## config.mk

```make
export PLATFORM = ihp-sg13g2
export DESIGN_NAME = mux_collector_4to1_flat
export DESIGN_NICKNAME = d
export VERILOG_FILES = /design/src/rtl/mux_collector_4to1_if.sv /design/src/rtl/mux_collector_4to1.sv /design/src/flat_wrapper.sv
export SDC_FILE = /design/constraint.sdc
export NUM_CORES = 1
export LEC_CHECK = 0
export ABC_AREA = 0
export BUFFER_PORTS_ARGS = -buffer_cell sg13g2_buf_2
export CAP_MARGIN = 10
export CORE_AREA = 20 20 87 90
export DETAILED_ROUTE_END_ITERATION = 7
export DIE_AREA = 0 0 107 110
export SETUP_SLACK_MARGIN = 0.02
export SLEW_MARGIN = 20
export SYNTH_ARGS = -nofsm -noshare
export SYNTH_HDL_FRONTEND = slang
export SYNTH_SLANG_ARGS = --single-unit
```

## constraint.sdc

```tcl
create_clock -name clk -period 1.6 [get_ports clk]
set_input_delay 0.08 -clock clk [delete_from_list [all_inputs] [get_ports clk]]
set_output_delay 0.08 -clock clk [all_outputs]
set_load 0.005 [all_outputs]
```

## src/rtl/mux_collector_4to1_if.sv

```systemverilog
// Bundle of the collector's channel-side and output-side signals.
// The master side feeds strobes/data and the sink ready; the slave side is the collector.
interface mux_collector_4to1_if #(
  parameter int WIDTH = 1
);
  logic [3:0]         strb;
  logic [4*WIDTH-1:0] din;
  logic [WIDTH-1:0]   Y;
  logic [1:0]         Sel;
  logic               valid;
  logic               ready;
  logic [3:0]         pending;
  logic [3:0]         ovf;

  modport master (
    output strb, din, ready,
    input  Y, Sel, valid, pending, ovf
  );

  modport slave (
    input  strb, din, ready,
    output Y, Sel, valid, pending, ovf
  );
endinterface

```

## src/rtl/mux_collector_4to1.sv

```systemverilog
// Four-channel round-robin collector: one holding register per channel, merged onto a
// single valid/ready output tagged with the source channel index.
module mux_collector_4to1 #(
  parameter int WIDTH = 1
) (
  input  logic                  clk,
  input  logic                  reset,
  mux_collector_4to1_if.slave   bus
);

  typedef enum logic {
    ST_EMPTY = 1'b0,
    ST_FULL  = 1'b1
  } state_t;

  state_t                  state_q, state_d;
  logic [3:0][WIDTH-1:0]   hold_q, hold_d;
  logic [3:0]              pending_q, pending_d;
  logic [3:0]              ovf_q, ovf_d;
  logic [WIDTH-1:0]        y_q, y_d;
  logic [1:0]              sel_q, sel_d;
  logic [1:0]              ptr_q, ptr_d;
  logic                    grant_s;
  logic [1:0]              gnt_idx_s;

  // First requesting channel at or after ptr, wrapping modulo 4.
  function automatic logic [1:0] rr_pick(input logic [3:0] req, input logic [1:0] ptr);
    logic [1:0] idx;
    logic [1:0] pick;
    logic       found;
    pick  = ptr;
    found = 1'b0;
    for (int k = 0; k < 4; k++) begin
      idx   = ptr + 2'(k);
      pick  = (!found && req[idx]) ? idx : pick;
      found = found | req[idx];
    end
    return pick;
  endfunction

  // Grant decision, channel capture/overflow and output-stage next state.
  always_comb begin
    state_d   = state_q;
    hold_d    = hold_q;
    pending_d = pending_q;
    ovf_d     = ovf_q;
    y_d       = y_q;
    sel_d     = sel_q;
    ptr_d     = ptr_q;

    // Only words already held before this edge compete; same-edge captures wait.
    grant_s   = ((state_q == ST_EMPTY) || bus.ready) && (|pending_q);
    gnt_idx_s = rr_pick(pending_q, ptr_q);

    for (int i = 0; i < 4; i++) begin
      if (bus.strb[i]) begin
        hold_d[i]    = bus.din[i*WIDTH +: WIDTH];
        pending_d[i] = 1'b1;
        if (pending_q[i] && !(grant_s && (gnt_idx_s == 2'(i)))) begin
          ovf_d[i] = 1'b1;
        end else begin
          ovf_d[i] = ovf_q[i];
        end
      end else if (grant_s && (gnt_idx_s == 2'(i))) begin
        pending_d[i] = 1'b0;
      end else begin
        pending_d[i] = pending_q[i];
      end
    end

    case (state_q)
      ST_EMPTY: begin
        if (grant_s) begin
          y_d     = hold_q[gnt_idx_s];
          sel_d   = gnt_idx_s;
          ptr_d   = gnt_idx_s + 2'd1;
          state_d = ST_FULL;
        end else begin
          state_d = ST_EMPTY;
        end
      end
      ST_FULL: begin
        if (grant_s) begin
          y_d     = hold_q[gnt_idx_s];
          sel_d   = gnt_idx_s;
          ptr_d   = gnt_idx_s + 2'd1;
          state_d = ST_FULL;
        end else if (bus.ready) begin
          state_d = ST_EMPTY;
        end else begin
          state_d = ST_FULL;
        end
      end
      default: begin
        state_d = ST_EMPTY;
      end
    endcase
  end

  // State registers with asynchronous reset.
  always_ff @(posedge clk or posedge reset) begin
    if (reset) begin
      state_q   <= ST_EMPTY;
      hold_q    <= '0;
      pending_q <= 4'b0000;
      ovf_q     <= 4'b0000;
      y_q       <= '0;
      sel_q     <= 2'd0;
      ptr_q     <= 2'd0;
    end else begin
      state_q   <= state_d;
      hold_q    <= hold_d;
      pending_q <= pending_d;
      ovf_q     <= ovf_d;
      y_q       <= y_d;
      sel_q     <= sel_d;
      ptr_q     <= ptr_d;
    end
  end

  assign bus.Y       = y_q;
  assign bus.Sel     = sel_q;
  assign bus.valid   = (state_q == ST_FULL);
  assign bus.pending = pending_q;
  assign bus.ovf     = ovf_q;

endmodule

```

## src/flat_wrapper.sv

```systemverilog
// flat-port wrapper written by rule: the top's interface ports become plain ports
module mux_collector_4to1_flat 
#(
  parameter int WIDTH = 1
)
  (clk, reset, bus_strb, bus_din, bus_ready, bus_Y, bus_Sel, bus_valid, bus_pending, bus_ovf);
  mux_collector_4to1_if #(.WIDTH(WIDTH)) bus_i ();
  input  logic clk;
  input  logic reset;
  input wire logic [$bits(bus_i.strb)-1:0] bus_strb;
  input wire logic [$bits(bus_i.din)-1:0] bus_din;
  input wire logic [$bits(bus_i.ready)-1:0] bus_ready;
  output wire logic [$bits(bus_i.Y)-1:0] bus_Y;
  output wire logic [$bits(bus_i.Sel)-1:0] bus_Sel;
  output wire logic [$bits(bus_i.valid)-1:0] bus_valid;
  output wire logic [$bits(bus_i.pending)-1:0] bus_pending;
  output wire logic [$bits(bus_i.ovf)-1:0] bus_ovf;
  assign bus_i.strb = bus_strb;
  assign bus_i.din = bus_din;
  assign bus_i.ready = bus_ready;
  assign bus_Y = bus_i.Y;
  assign bus_Sel = bus_i.Sel;
  assign bus_valid = bus_i.valid;
  assign bus_pending = bus_i.pending;
  assign bus_ovf = bus_i.ovf;
  mux_collector_4to1 #(.WIDTH(WIDTH)) u_core (.clk(clk), .reset(reset), .bus(bus_i));
endmodule
```

Yosys cells after proc, flatten, opt, wreduce, memory -nomap -nowiden
Index checks and enable logic that the tools add are counted.

Bits in registers: 18. Bits of input ports: 11. Output and inout bits: 12.

Add/sub/neg operators: 4. Magnitude comparators: 5. Eq/ne operators: 3. Muxes and demuxes: 28. Bitwise gates (word level): 3. Reduce and logical (&&, ||, !) cells: 30.

Operators by type and width (count): $mux W1 (17); $lt A2 B3 Y1 const B (5); $logic_and A1 B1 Y1 (12); $bmux W1 S2 (5); $mux W2 (5); $reduce_and A2 Y1 (4); $reduce_bool A2 Y1 (4); $logic_not A1 Y1 (7); $add A2 B1 Y2 const B (2); $add A2 B2 Y2 const B (2); $eq A2 B2 Y1 const B (2); $reduce_or A4 Y1 (1); $eq A2 B1 Y1 const B (1); $logic_not A2 Y1 (1); $or A1 B1 Y1 (2); $pmux W1 S2 (1); $logic_or A1 B1 Y1 (1); $not A1 Y1 (1).

Depth between registers and ports, before layout
Gate-level depths: netlist of run 1.

Depth in word-level cells: 13. Gate-level depth with buffers: 5. Mapped depth without buffers: 5.

Worst setup path before layout of run 1
OpenSTA, ideal clock, no wires.

Path kind: register -> register. Start: reg u_core.pending_q[0], in the netlist u_core.bus.pending[0]. End: reg u_core.y_q, in the netlist u_core.bus.Y. Arrival: 0.909 ns. Data required time: 1.462 ns. Slack: 0.553 ns. Stages on the path, launching flop included: 6. Clock period less this slack: 1.047 ns. Cell sequence: dfrbpq_1 > nor2b_1 > o21ai_1 > nand3_1 > mux2_1 > a221oi_1.

Cells in the longest elaborated chain, start to end: 10. Elaborated cells on any way between the ends: 24. Those cells by class: mux (14); bitwise (2); reduce/logical (8).

Ends and longest elaborated chain: from (decl) (line mux_collector_4to1.sv:18) `logic [3:0] pending_q, pending_d;`; from (signal assigned) (line mux_collector_4to1.sv:113) `pending_q <= pending_d;`; $bmux W1 S2 (on tied branches); $mux W1 (on tied branches) (line mux_collector_4to1.sv:36, mux_collector_4to1.sv:35); $logic_not A1 Y1 / $or A1 B1 Y1 (equally long branches) (line mux_collector_4to1.sv:35, mux_collector_4to1.sv:36); $logic_and A1 B1 Y1, or another cell as far along (line mux_collector_4to1.sv:35) `pick = (!found && req[idx]) ? idx : pick;`; $mux W2, or another cell as far along (line mux_collector_4to1.sv:35); $mux W2 / $logic_and A1 B1 Y1 (equally long branches) (line mux_collector_4to1.sv:35); $mux W2 (line mux_collector_4to1.sv:35); $bmux W1 S2 (line mux_collector_4to1.sv:74, mux_collector_4to1.sv:84); $mux W1 (not written as such) (line mux_collector_4to1.sv:74, mux_collector_4to1.sv:84); $mux W1 (line mux_collector_4to1.sv:73, mux_collector_4to1.sv:83); to (signal assigned) (line mux_collector_4to1.sv:115) `y_q <= y_d;`; to (decl) (line mux_collector_4to1.sv:20) `logic [WIDTH-1:0] y_q, y_d;`.

Several ways; a longest one is shown, not always the timed one. The select of a mux whose other input is x is not followed. A chain may end at the register's enable or synchronous reset.

Worst setup path in the final report of run 1
Start: reg u_core.pending_q[3], in the netlist u_core.bus.pending[3]. End: reg u_core.y_q, in the netlist u_core.bus.Y.

The elaborated chain is that of the path after synthesis.

==> results.toml, run 1 <==
[floorplan]
num_io_pins = 23
fp.dieH_um = 110
dieWidth_um = 107
floorplan.initialDensity_pct = 35.0
tap-cell-count = 0
row_count = 17
design.core.area_um2 = 4290
die_area_um2 = 11800

[sta]
totalNegativeSetupSlack_ns = 0
drv_slew = 0
skew_ns = 0.00441
max_slew.worst_pin.slew_ns = 0.254
timing.final.setup_violations = 0
rsz_0062_raised_after_global_routing = "no"
fin_ws_ns = 0.369
timing_hold_violations_final = 0
drv_fanout = 0
layout_worst_path_cycle_share_pct = 76.9
maxClockFrequency_mhz = 812
holdWs_ns = 0.0386
final_period_minus_worst_setup_slack_ns = 1.23
relSlewSlack_pct = 89.9

[yosys]
synthesis.area_per_instance_um2 = 17.7
netlist_area_um2 = 1500
mappedNetlistNets = 96
synth_seq_area_share_pct = 58.7
yosys_register_bits = 18
post_synth_inst_count = 85
synth_warnings = 1
synth.lib_cells_used.distinct = 21

[placement]
port_buffer_cells = 22
dpl_cell_area_um2 = 1720
gp_congestion = 0.507
hpwlAfterDp_um = 2190
post_place_setup_slack_ns = 0.412
dpl.cell_count = 109

[grt]
first_pass_grt_wire_length_um = 4350
grt_max_degree = 9
antenna_violations_before_repair = 0
gr-total-overflow = 0
grt_pass1_vias = 733
gr_util_all_layers_pct = 3.47

[pwr]
clock_power_share_pct = 12.4
reported_leakage_power_uw = 0.162
vdd_drop_max_mv = 5.00
power.switching_uw = 353
power_density_relative_to_cell_area_nw_per_um2 = 751
switching_share_pct = 26.5
internal_power_uw = 979
portion_of_total_power_attributed_to_combinational_logic_pct = 27.6
proportion_of_power_drawn_by_flip_flops_and_latches_pct = 60.1

[critical_path]
worst-r2r-cell-count = 5
reg2reg_from = "u_core.bus.pending[3]"
critical_path.max_fanout = 8
crit_family = "simple AND/OR/NAND/NOR gates"
worst_r2r_endpoint = "u_core.bus.Y"
slowest_stage = "sg13g2_dfrbpq_1"
timing.critical_path.slowest_cell_delay_ns = 0.27
worstPathBufferInverterCount = 0
crit_chain = "nor2_1 > o21ai_1 > nand3_1 > mux2_1 > a221oi_1"
critical_path.endpoint_type = "flip-flop"
reg2reg_setup_slack_ns = 0.37
critPathKind = "reg -> reg"
worst-endpoint-required_ns = 1.65
critical_path.startpoint_type = "flip-flop"
worst_ep_arrival_time_ns = 1.28

[drt]
number_of_nets_with_antenna_violations_after_detailed_routing = 0
routed_wirelength_um = 2700
vias = 670
detail_route.wl_per_cell_um = 23.3
first_pass_iters = 4
wl_metal2_um = 1370
post_drt_via_cell_ratio = 5.78
detailedRoute.firstIterationViolations = 36
detailroute.wirelength.metal4_um = 3
detailroute.wirelength.metal3_um = 1320
detail_route.drc_violations = 0

[run_status]
outcome = "finished, final reports clean"

[final_layout]
fin_nets = 127
final_cell_mix = "sg13g2_buf_2 (27), sg13g2_dfrbpq_1 (18), sg13g2_inv_1 (12)"
share_of_layout_cells_above_drive_strength_1_pct = 23.3
instances_no_fill = 116
final_common_cell = "sg13g2_buf_2"
antenna-diode-count = 0
area.growth.synth_to_final_pct = 18.0
post_route_standard_cell_area_excluding_fillers_um2 = 1770

[cts]
postCtsSetupRepairBufs = 0
cts.root.buffer_cell = "sg13g2_buf_2"
clkTransAtPathRegs_ns = 0.06
clk_latency_ns = 0.19
post_cts.resized_instances = 0
tritoncts_num_sinks = 18
tritoncts = "done"
postCtsHoldBufs = 0
h_tree_level_count = 2
cts_inserted_buffers = 5
clk_path_buf_depth = 2

[flow_run]
max-cap-violations = 0

[min_path]
hold_path.startpoint = "bus_strb[3]"
worst_hold_path_type = "in -> reg"
worst_hold_path.num_cells = 2
holdPathEnd = "u_core.hold_q[3]"
[how the worst max path moves through the flow]
stage / start / end / depth (start not counted)
2_1_floorplan: u_core.bus.pending[0] / u_core.bus.Y / 5
3_3_place_gp: u_core.bus.pending[2] / u_core.bus.Y / 5
3_5_place_dp: u_core.bus.pending[3] / u_core.bus.Y / 5
4_1_cts: u_core.bus.pending[3] / u_core.bus.Y / 5
5_1_grt: u_core.bus.pending[3] / u_core.bus.Y / 5
6_report: u_core.bus.pending[3] / u_core.bus.Y / 5
[state kept, by name, indices dropped and copies added, names as in the netlist]
signal,flops
u_core.bus.pending,4
u_core.bus.ovf,4
u_core.bus.valid,1
u_core.bus.Sel,2
u_core.hold_q,4
u_core.ptr_q,2
u_core.bus.Y,1
[metal layers]
metal	GRT usage [%]	up-vias	part of all wire (%)
Metal1	-	364	-
Metal2	8.07	304	51
Metal3	5.99	2	49
Metal4	0	0	0.11
Metal5	0	-	0
[synth_stat cells (all sizes together)]
cell type	count	area [µm²]
a22oi	1	10.8
xor2	1	14.5
and2	2	18.1
a21o	7	88.9
inv	10	54.4
and4	1	14.5
nand4	2	21.8
nor2b	4	36.3
nand3	1	9.07
nand2b	3	27.2
nor4	1	10.9
or3	1	12.7
mux2	2	36.3
nor2	7	50.8
o21ai	9	81.6
or2	2	18.1
nand2	7	50.8
nand3b	1	12.7
a21oi	4	36.3
a221oi	1	14.5
dfrbpq	18	882
[logic make-up after synthesis]
kind of cell,Yosys count,share of synthesized area [%]
buffers and inverters,10,3.62
muxes,2,2.42
xor gates and xnor gates,1,0.966
DFF,18,58.7
AOI/OAI and AO/OA,22,15.5
and+or+nand+nor,32,18.8
[final cells by class]
cell class	instances	area (µm²)
Sequential cell	18	882
Inverter	10	54.4
Fill cell	283	2510
Multi-Input combinational cell	57	566
Clock buffer	5	45.4
Timing Repair Buffer	24	214
Clock inverter	2	10.9
[through the flow]
step	util [%]	power [µW]
2_1_floorplan	-	1040
3_3_place_gp	40.0	1180
3_5_place_dp	40.0	1180
4_1_cts	41.3	1340
5_1_grt	41.3	1410
6_report	41.3	1330
[power groups by stage]
stage / Sequential [µW] / Clock [µW] / Combinational (µW)
finish: 800 / 165 / 367
global route: 811 / 189 / 413
CTS: 800 / 170 / 375
detailed placement: 810 / 0 / 372
global placement: 805 / 0 / 373
floorplan: 792 / 0 / 253
Note: power is estimated with default switching activity, not from simulation.
==> run 2, diff against run 1 <==
==> constraint.sdc (replaced) <==
create_clock -name clk -period 1 [get_ports clk]
set_input_delay 0.05 -clock clk [delete_from_list [all_inputs] [get_ports clk]]
set_output_delay 0.05 -clock clk [all_outputs]
set_load 0.005 [all_outputs]
==> results.toml, run 2 (synthesis gave the netlist of run 1 again) <==
[run_status]
outcome = "complete, but fails checks"
failed_checks = "setup timing"

[placement]
port_buffer_cells = 22
dpl.cell_count = 130
post_place_setup_slack_ns = -0.0759
hpwlAfterDp_um = 2530
gp_congestion = 0.496

[floorplan]
tap-cell-count = 0
fp.dieH_um = 110
floorplan.initialDensity_pct = 35.0
num_io_pins = 23
row_count = 17
die_area_um2 = 11800
dieWidth_um = 107
design.core.area_um2 = 4290

[sta]
rsz_0062_raised_after_global_routing = "yes"
drv_fanout = 0
skew_ns = 0.00392
timing_hold_violations_final = 0
final_period_minus_worst_setup_slack_ns = 1.09
layout_worst_path_cycle_share_pct = 109
totalNegativeSetupSlack_ns = -0.398
max_slew.worst_pin.slew_ns = 0.242
drv_slew = 0
fin_ws_ns = -0.0877
timing.final.setup_violations = 11
maxClockFrequency_mhz = 919
relSlewSlack_pct = 90.3

[cts]
h_tree_level_count = 2
cts.root.buffer_cell = "sg13g2_buf_2"
clk_latency_ns = 0.19
clkTransAtPathRegs_ns = 0.06
clk_path_buf_depth = 2
tritoncts_num_sinks = 18
tritoncts = "done"
cts_inserted_buffers = 5

[critical_path]
reg2reg_setup_slack_ns = -0.09
critical_path.startpoint_type = "flip-flop"
worst_ep_arrival_time_ns = 1.13
critical_path.max_fanout = 4
worstSetupStartpoint = "u_core.bus.pending[1]"
critPathKind = "reg -> reg"
reg2reg_from = "u_core.bus.pending[1]"
worst-r2r-cell-count = 5
worst-endpoint-required_ns = 1.04
worst_r2r_endpoint = "u_core.bus.Y"
critical_path.endpoint_type = "flip-flop"

[min_path]
hold_path.startpoint = "bus_strb[0]"
worst_hold_path_type = "in -> reg"
holdPathEnd = "u_core.hold_q[0]"
worst_hold_path.num_cells = 2

[final_layout]
area.growth.synth_to_final_pct = 37.7
final_cell_mix = "sg13g2_buf_2 (32), sg13g2_buf_1 (25), sg13g2_inv_1 (12), sg13g2_dfrbpq_1 (12), sg13g2_o21ai_1 (9)"
antenna-diode-count = 0
final_common_cell = "sg13g2_buf_2"
fin_nets = 156
instances_no_fill = 145
share_of_layout_cells_above_drive_strength_1_pct = 34.5
final.fill_count = 272

[drt]
number_of_nets_with_antenna_violations_after_detailed_routing = 0
detailroute.wirelength.metal3_um = 1460
wl_metal2_um = 1690
detailedRoute.firstIterationViolations = 60
detail_route.drc_violations = 0
detail_route.wl_per_cell_um = 22.5
first_pass_iters = 4
detailroute.wirelength.metal4_um = 119
routed_wirelength_um = 3260
vias = 783
post_drt_via_cell_ratio = 5.40

[pwr]
portion_of_total_power_attributed_to_combinational_logic_pct = 38.7
vdd_drop_max_mv = 7.43
clock_power_share_pct = 10.5
reported_leakage_power_uw = 0.146
proportion_of_power_drawn_by_flip_flops_and_latches_pct = 50.8
total_power_uw = 2500
internal_power_uw = 1800
switching_share_pct = 28.0
power_density_relative_to_cell_area_nw_per_um2 = 1210
power.switching_uw = 700

[grt]
groute.layer.metal4.usage_pct = 0.241
gr_util_all_layers_pct = 4.02
grt_use_metal2_pct = 9.27
grt_pass1_vias = 831
first_pass_grt_wire_length_um = 4940
grt_max_degree = 9
grt_most_used_layer = "Metal2"
grt_use_metal3_pct = 6.82
gr-total-overflow = 0
antenna_violations_before_repair = 0

[flow_run]
max-cap-violations = 0
run 2: per-stage QoR:
stage / utilization, % / hold slack [ns] / instance area, µm²
finish: 48.2 / 0.0148 / 2070
CTS: 46.6 / 0.0107 / 2000
global placement: 43.8 / 0.209 / 1880
detailed placement: 43.8 / 0.216 / 1880
floorplan: - / 0.124 / 1510
global route: 48.2 / 0.00158 / 2070
run 2: what timing repair did:
action	4_1_cts	5_1_grt
pin swaps	5	14
setup buffers	5	3
endpoints found under the hold margin	0	0
hold buffers	0	0
endpoints found under the setup margin	13	13
gates resized for setup	5	11
run 2: power by group through the flow:
| stage | Combinational, µW | Clock (µW) | Sequential, µW |
|---|---|---|---|
| 6_report | 969 | 262 | 1270 |
| 5_1_grt | 1060 | 299 | 1280 |
| 4_1_cts | 867 | 267 | 1270 |
| 3_5_place_dp | 786 | 0 | 1280 |
| 3_3_place_gp | 760 | 0 | 1280 |
| 2_1_floorplan | 405 | 0 | 1280 |
run 2: metal layers:
metal	vias up	share of wire (%)
Metal3	23	45
Metal5	-	0
Metal1	423	-
Metal4	0	3.6
Metal2	337	52
run 2: area by class of cell:
class                      instances  area, µm²  area share, %
multi-input combinational         57        615           29.7
sequential                        18        893           43.2
clock inverter                     2       10.9          0.526
clock buffer                       5       45.4           2.19
inverter                          10       54.4           2.63
timing repair buffer              53        450           21.8
run 2: how the worst max path moves through the flow:
| stage | endpoint | slack, ns | cells past startpoint |
|---|---|---|---|
| global route | u_core.bus.Y | -0.13 | 5 |
| CTS | u_core.bus.Y | -0.05 | 6 |
| detailed placement | u_core.bus.Y | -0.08 | 5 |
| floorplan | u_core.bus.Y | -0.009 | 5 |
| finish | u_core.bus.Y | -0.09 | 5 |
| global placement | u_core.bus.pending[2] | -0.05 | 6 |
run 2: worst max-delay path, stage by stage (launching register included):
cell and delay (ns):
sg13g2_dfrbpq_2 0.22, sg13g2_nor2_2 0.06, sg13g2_o21ai_1 0.15, sg13g2_nand3_1 0.19, sg13g2_mux2_1 0.17, sg13g2_a221oi_1 0.16
==> run 3, diff against run 2 <==
--- a/config.mk
+++ b/config.mk
@@ -11,6 +11,8 @@
 export CORE_AREA = 20 20 87 90
 export DETAILED_ROUTE_END_ITERATION = 7
 export DIE_AREA = 0 0 107 110
+export GPL_ROUTABILITY_DRIVEN = 0
+export PLACE_DENSITY = 0.59
 export SETUP_SLACK_MARGIN = 0.02
 export SLEW_MARGIN = 20
 export SYNTH_ARGS = -nofsm -noshare
==> results.toml, run 3 (synthesis gave the netlist of run 1 again) <==
[run_status]
outcome = "complete, but fails checks"
failed_checks = "setup timing"

[critical_path]
reg2reg_setup_slack_ns = -0.1
worst-endpoint-required_ns = 1.06
critical_path.endpoint_type = "flip-flop"
critical_path.max_fanout = 7
worst_ep_arrival_time_ns = 1.15
critPathKind = "reg -> reg"
critical_path.startpoint_type = "flip-flop"

[final_layout]
multi_input_comb_area_um2 = 619
antenna-diode-count = 0
share_of_layout_cells_above_drive_strength_1_pct = 33.6
area.growth.synth_to_final_pct = 42.9
fin_nets = 162
seqCellArea_um2 = 893
final.fill_count = 255
final_common_cell = "sg13g2_buf_2"
post_route_standard_cell_area_excluding_fillers_um2 = 2150
final_cell_mix = "sg13g2_buf_2 (34), sg13g2_buf_1 (27), sg13g2_inv_1 (12), sg13g2_dfrbpq_1 (12), sg13g2_o21ai_1 (9)"

[drt]
detailedRoute.firstIterationViolations = 52
first_pass_iters = 4
routed_wirelength_um = 3470
post_drt_via_cell_ratio = 5.52
number_of_nets_with_antenna_violations_after_detailed_routing = 0
detail_route.drc_violations = 0
vias = 839
detail_route.wl_per_cell_um = 22.8

[cts]
clkTransAtPathRegs_ns = 0.06
h_tree_level_count = 2
cts_inserted_buffers = 5
clk_path_buf_depth = 2
cts.root.buffer_cell = "sg13g2_buf_2"
tritoncts_num_sinks = 18
tritoncts = "done"
clk_latency_ns = 0.19

[floorplan]
dieWidth_um = 107
fp.dieH_um = 110
die_area_um2 = 11800
num_io_pins = 23
tap-cell-count = 0
design.core.area_um2 = 4290
row_count = 17
floorplan.initialDensity_pct = 35.0

[grt]
first_pass_grt_wire_length_um = 5330
antenna_violations_before_repair = 0
gr-total-overflow = 0
gr_util_all_layers_pct = 4.31
grt_pass1_vias = 837
grt_max_degree = 9

[pwr]
portion_of_total_power_attributed_to_combinational_logic_pct = 38.5
reported_leakage_power_uw = 0.144
proportion_of_power_drawn_by_flip_flops_and_latches_pct = 50.5
internal_power_uw = 1820
vdd_drop_max_mv = 6.68
switching_share_pct = 28.8
power_density_relative_to_cell_area_nw_per_um2 = 1190
clock_power_share_pct = 11.0
power.switching_uw = 736

[sta]
final_period_minus_worst_setup_slack_ns = 1.10
timing_hold_violations_final = 0
relSlewSlack_pct = 91.2
timing.final.setup_violations = 12
layout_worst_path_cycle_share_pct = 110
skew_ns = 0.00632
drv_slew = 0
drv_fanout = 0
fin_ws_ns = -0.0961
max_slew.worst_pin.slew_ns = 0.220
rsz_0062_raised_after_global_routing = "yes"
maxClockFrequency_mhz = 912

[placement]
hpwlAfterDp_um = 2490
dpl_cell_area_um2 = 1840
port_buffer_cells = 22
post_place_setup_slack_ns = -0.113

[min_path]
worst_hold_path_type = "in -> reg"

[flow_run]
max-cap-violations = 0
run 3: cell count changes in the layout (fill, tap and decap cells not counted):
cell	delta
sg13g2_dlygate4sd3_1	+4
sg13g2_buf_1	+2
sg13g2_buf_2	+2
sg13g2_and4_1	+1
sg13g2_and4_2	-1
sg13g2_buf_8	-1
sg13g2_nand2_1	-1
sg13g2_nand2_2	+1
sg13g2_nor2b_1	-1
sg13g2_nor2b_2	+1
sg13g2_or2_1	+1
sg13g2_or2_2	-1
run 3: path summary, 6_finish.rpt:
path | end | from | cells after the start
worst max-delay path | u_core.bus.Y | u_core.bus.pending[3] | 6
worst min-delay path | u_core.hold_q[0] | bus_strb[0] | 2
worst max register to register | u_core.bus.Y | u_core.bus.pending[3] | 6
worst min register to register | u_core.bus.ovf[2] | u_core.bus.ovf[2] | 1
max in group asynchronous | u_core.bus.pending[0] | reset | 3
min in group asynchronous | u_core.hold_q[2] | reset | 2
run 3: power by group through the flow:
stage / registers, µW / clock network, µW / logic [µW]
detailed placement: 1300 / 0 / 742
global route: 1300 / 330 / 1080
finish: 1290 / 280 / 985
CTS: 1290 / 291 / 909
floorplan: 1280 / 0 / 405
global placement: 1290 / 0 / 724
run 3: worst max-delay path, stage by stage (launching register included):
cell and delay, ns:
sg13g2_dfrbpq_2 0.24, sg13g2_nor2_2 0.06, sg13g2_o21ai_1 0.14, sg13g2_nand3_1 0.15, sg13g2_buf_2 0.12, sg13g2_mux2_1 0.13, sg13g2_a221oi_1 0.13
run 3: area by class of cell:
cell class | instances | share of cell area [%]
Inverter | 10 | 2.54
Sequential cell | 18 | 41.6
Timing Repair Buffer | 59 | 24.1
Clock buffer | 6 | 2.45
Multi-Input combinational cell | 57 | 28.8
Clock inverter | 2 | 0.507
run 3: stage by stage:
stage	setup TNS (ns)	total power, µW	hold slack (ns)	util [%]	instances
6_report	-0.758	2560	0.0172	50.1	152
3_5_place_dp	-0.473	2040	0.210	43.0	125
3_3_place_gp	-0.0738	2010	0.206	43.0	125
5_1_grt	-1.52	2720	0.00423	50.1	152
2_1_floorplan	-0.00907	1690	0.124	-	85
4_1_cts	-0.123	2490	0.00298	47.7	144
run 3: what timing repair did:
action / CTS / global route
setup endpoints to repair: 12 / 13
setup buffers: 10 / 5
resized for setup: 11 / 6
hold buffers: 1 / 3
pin swaps: 13 / 6
endpoints found under the hold margin: 1 / 2
run 3: routing by layer:
metal   wire [µm]  vias up  global-route usage, %
Metal4        144        0                 0.0401
Metal2       1820      381                   10.6
Metal1          -      435                      -
Metal3       1500       23                   6.97
Metal5          0        -                      0
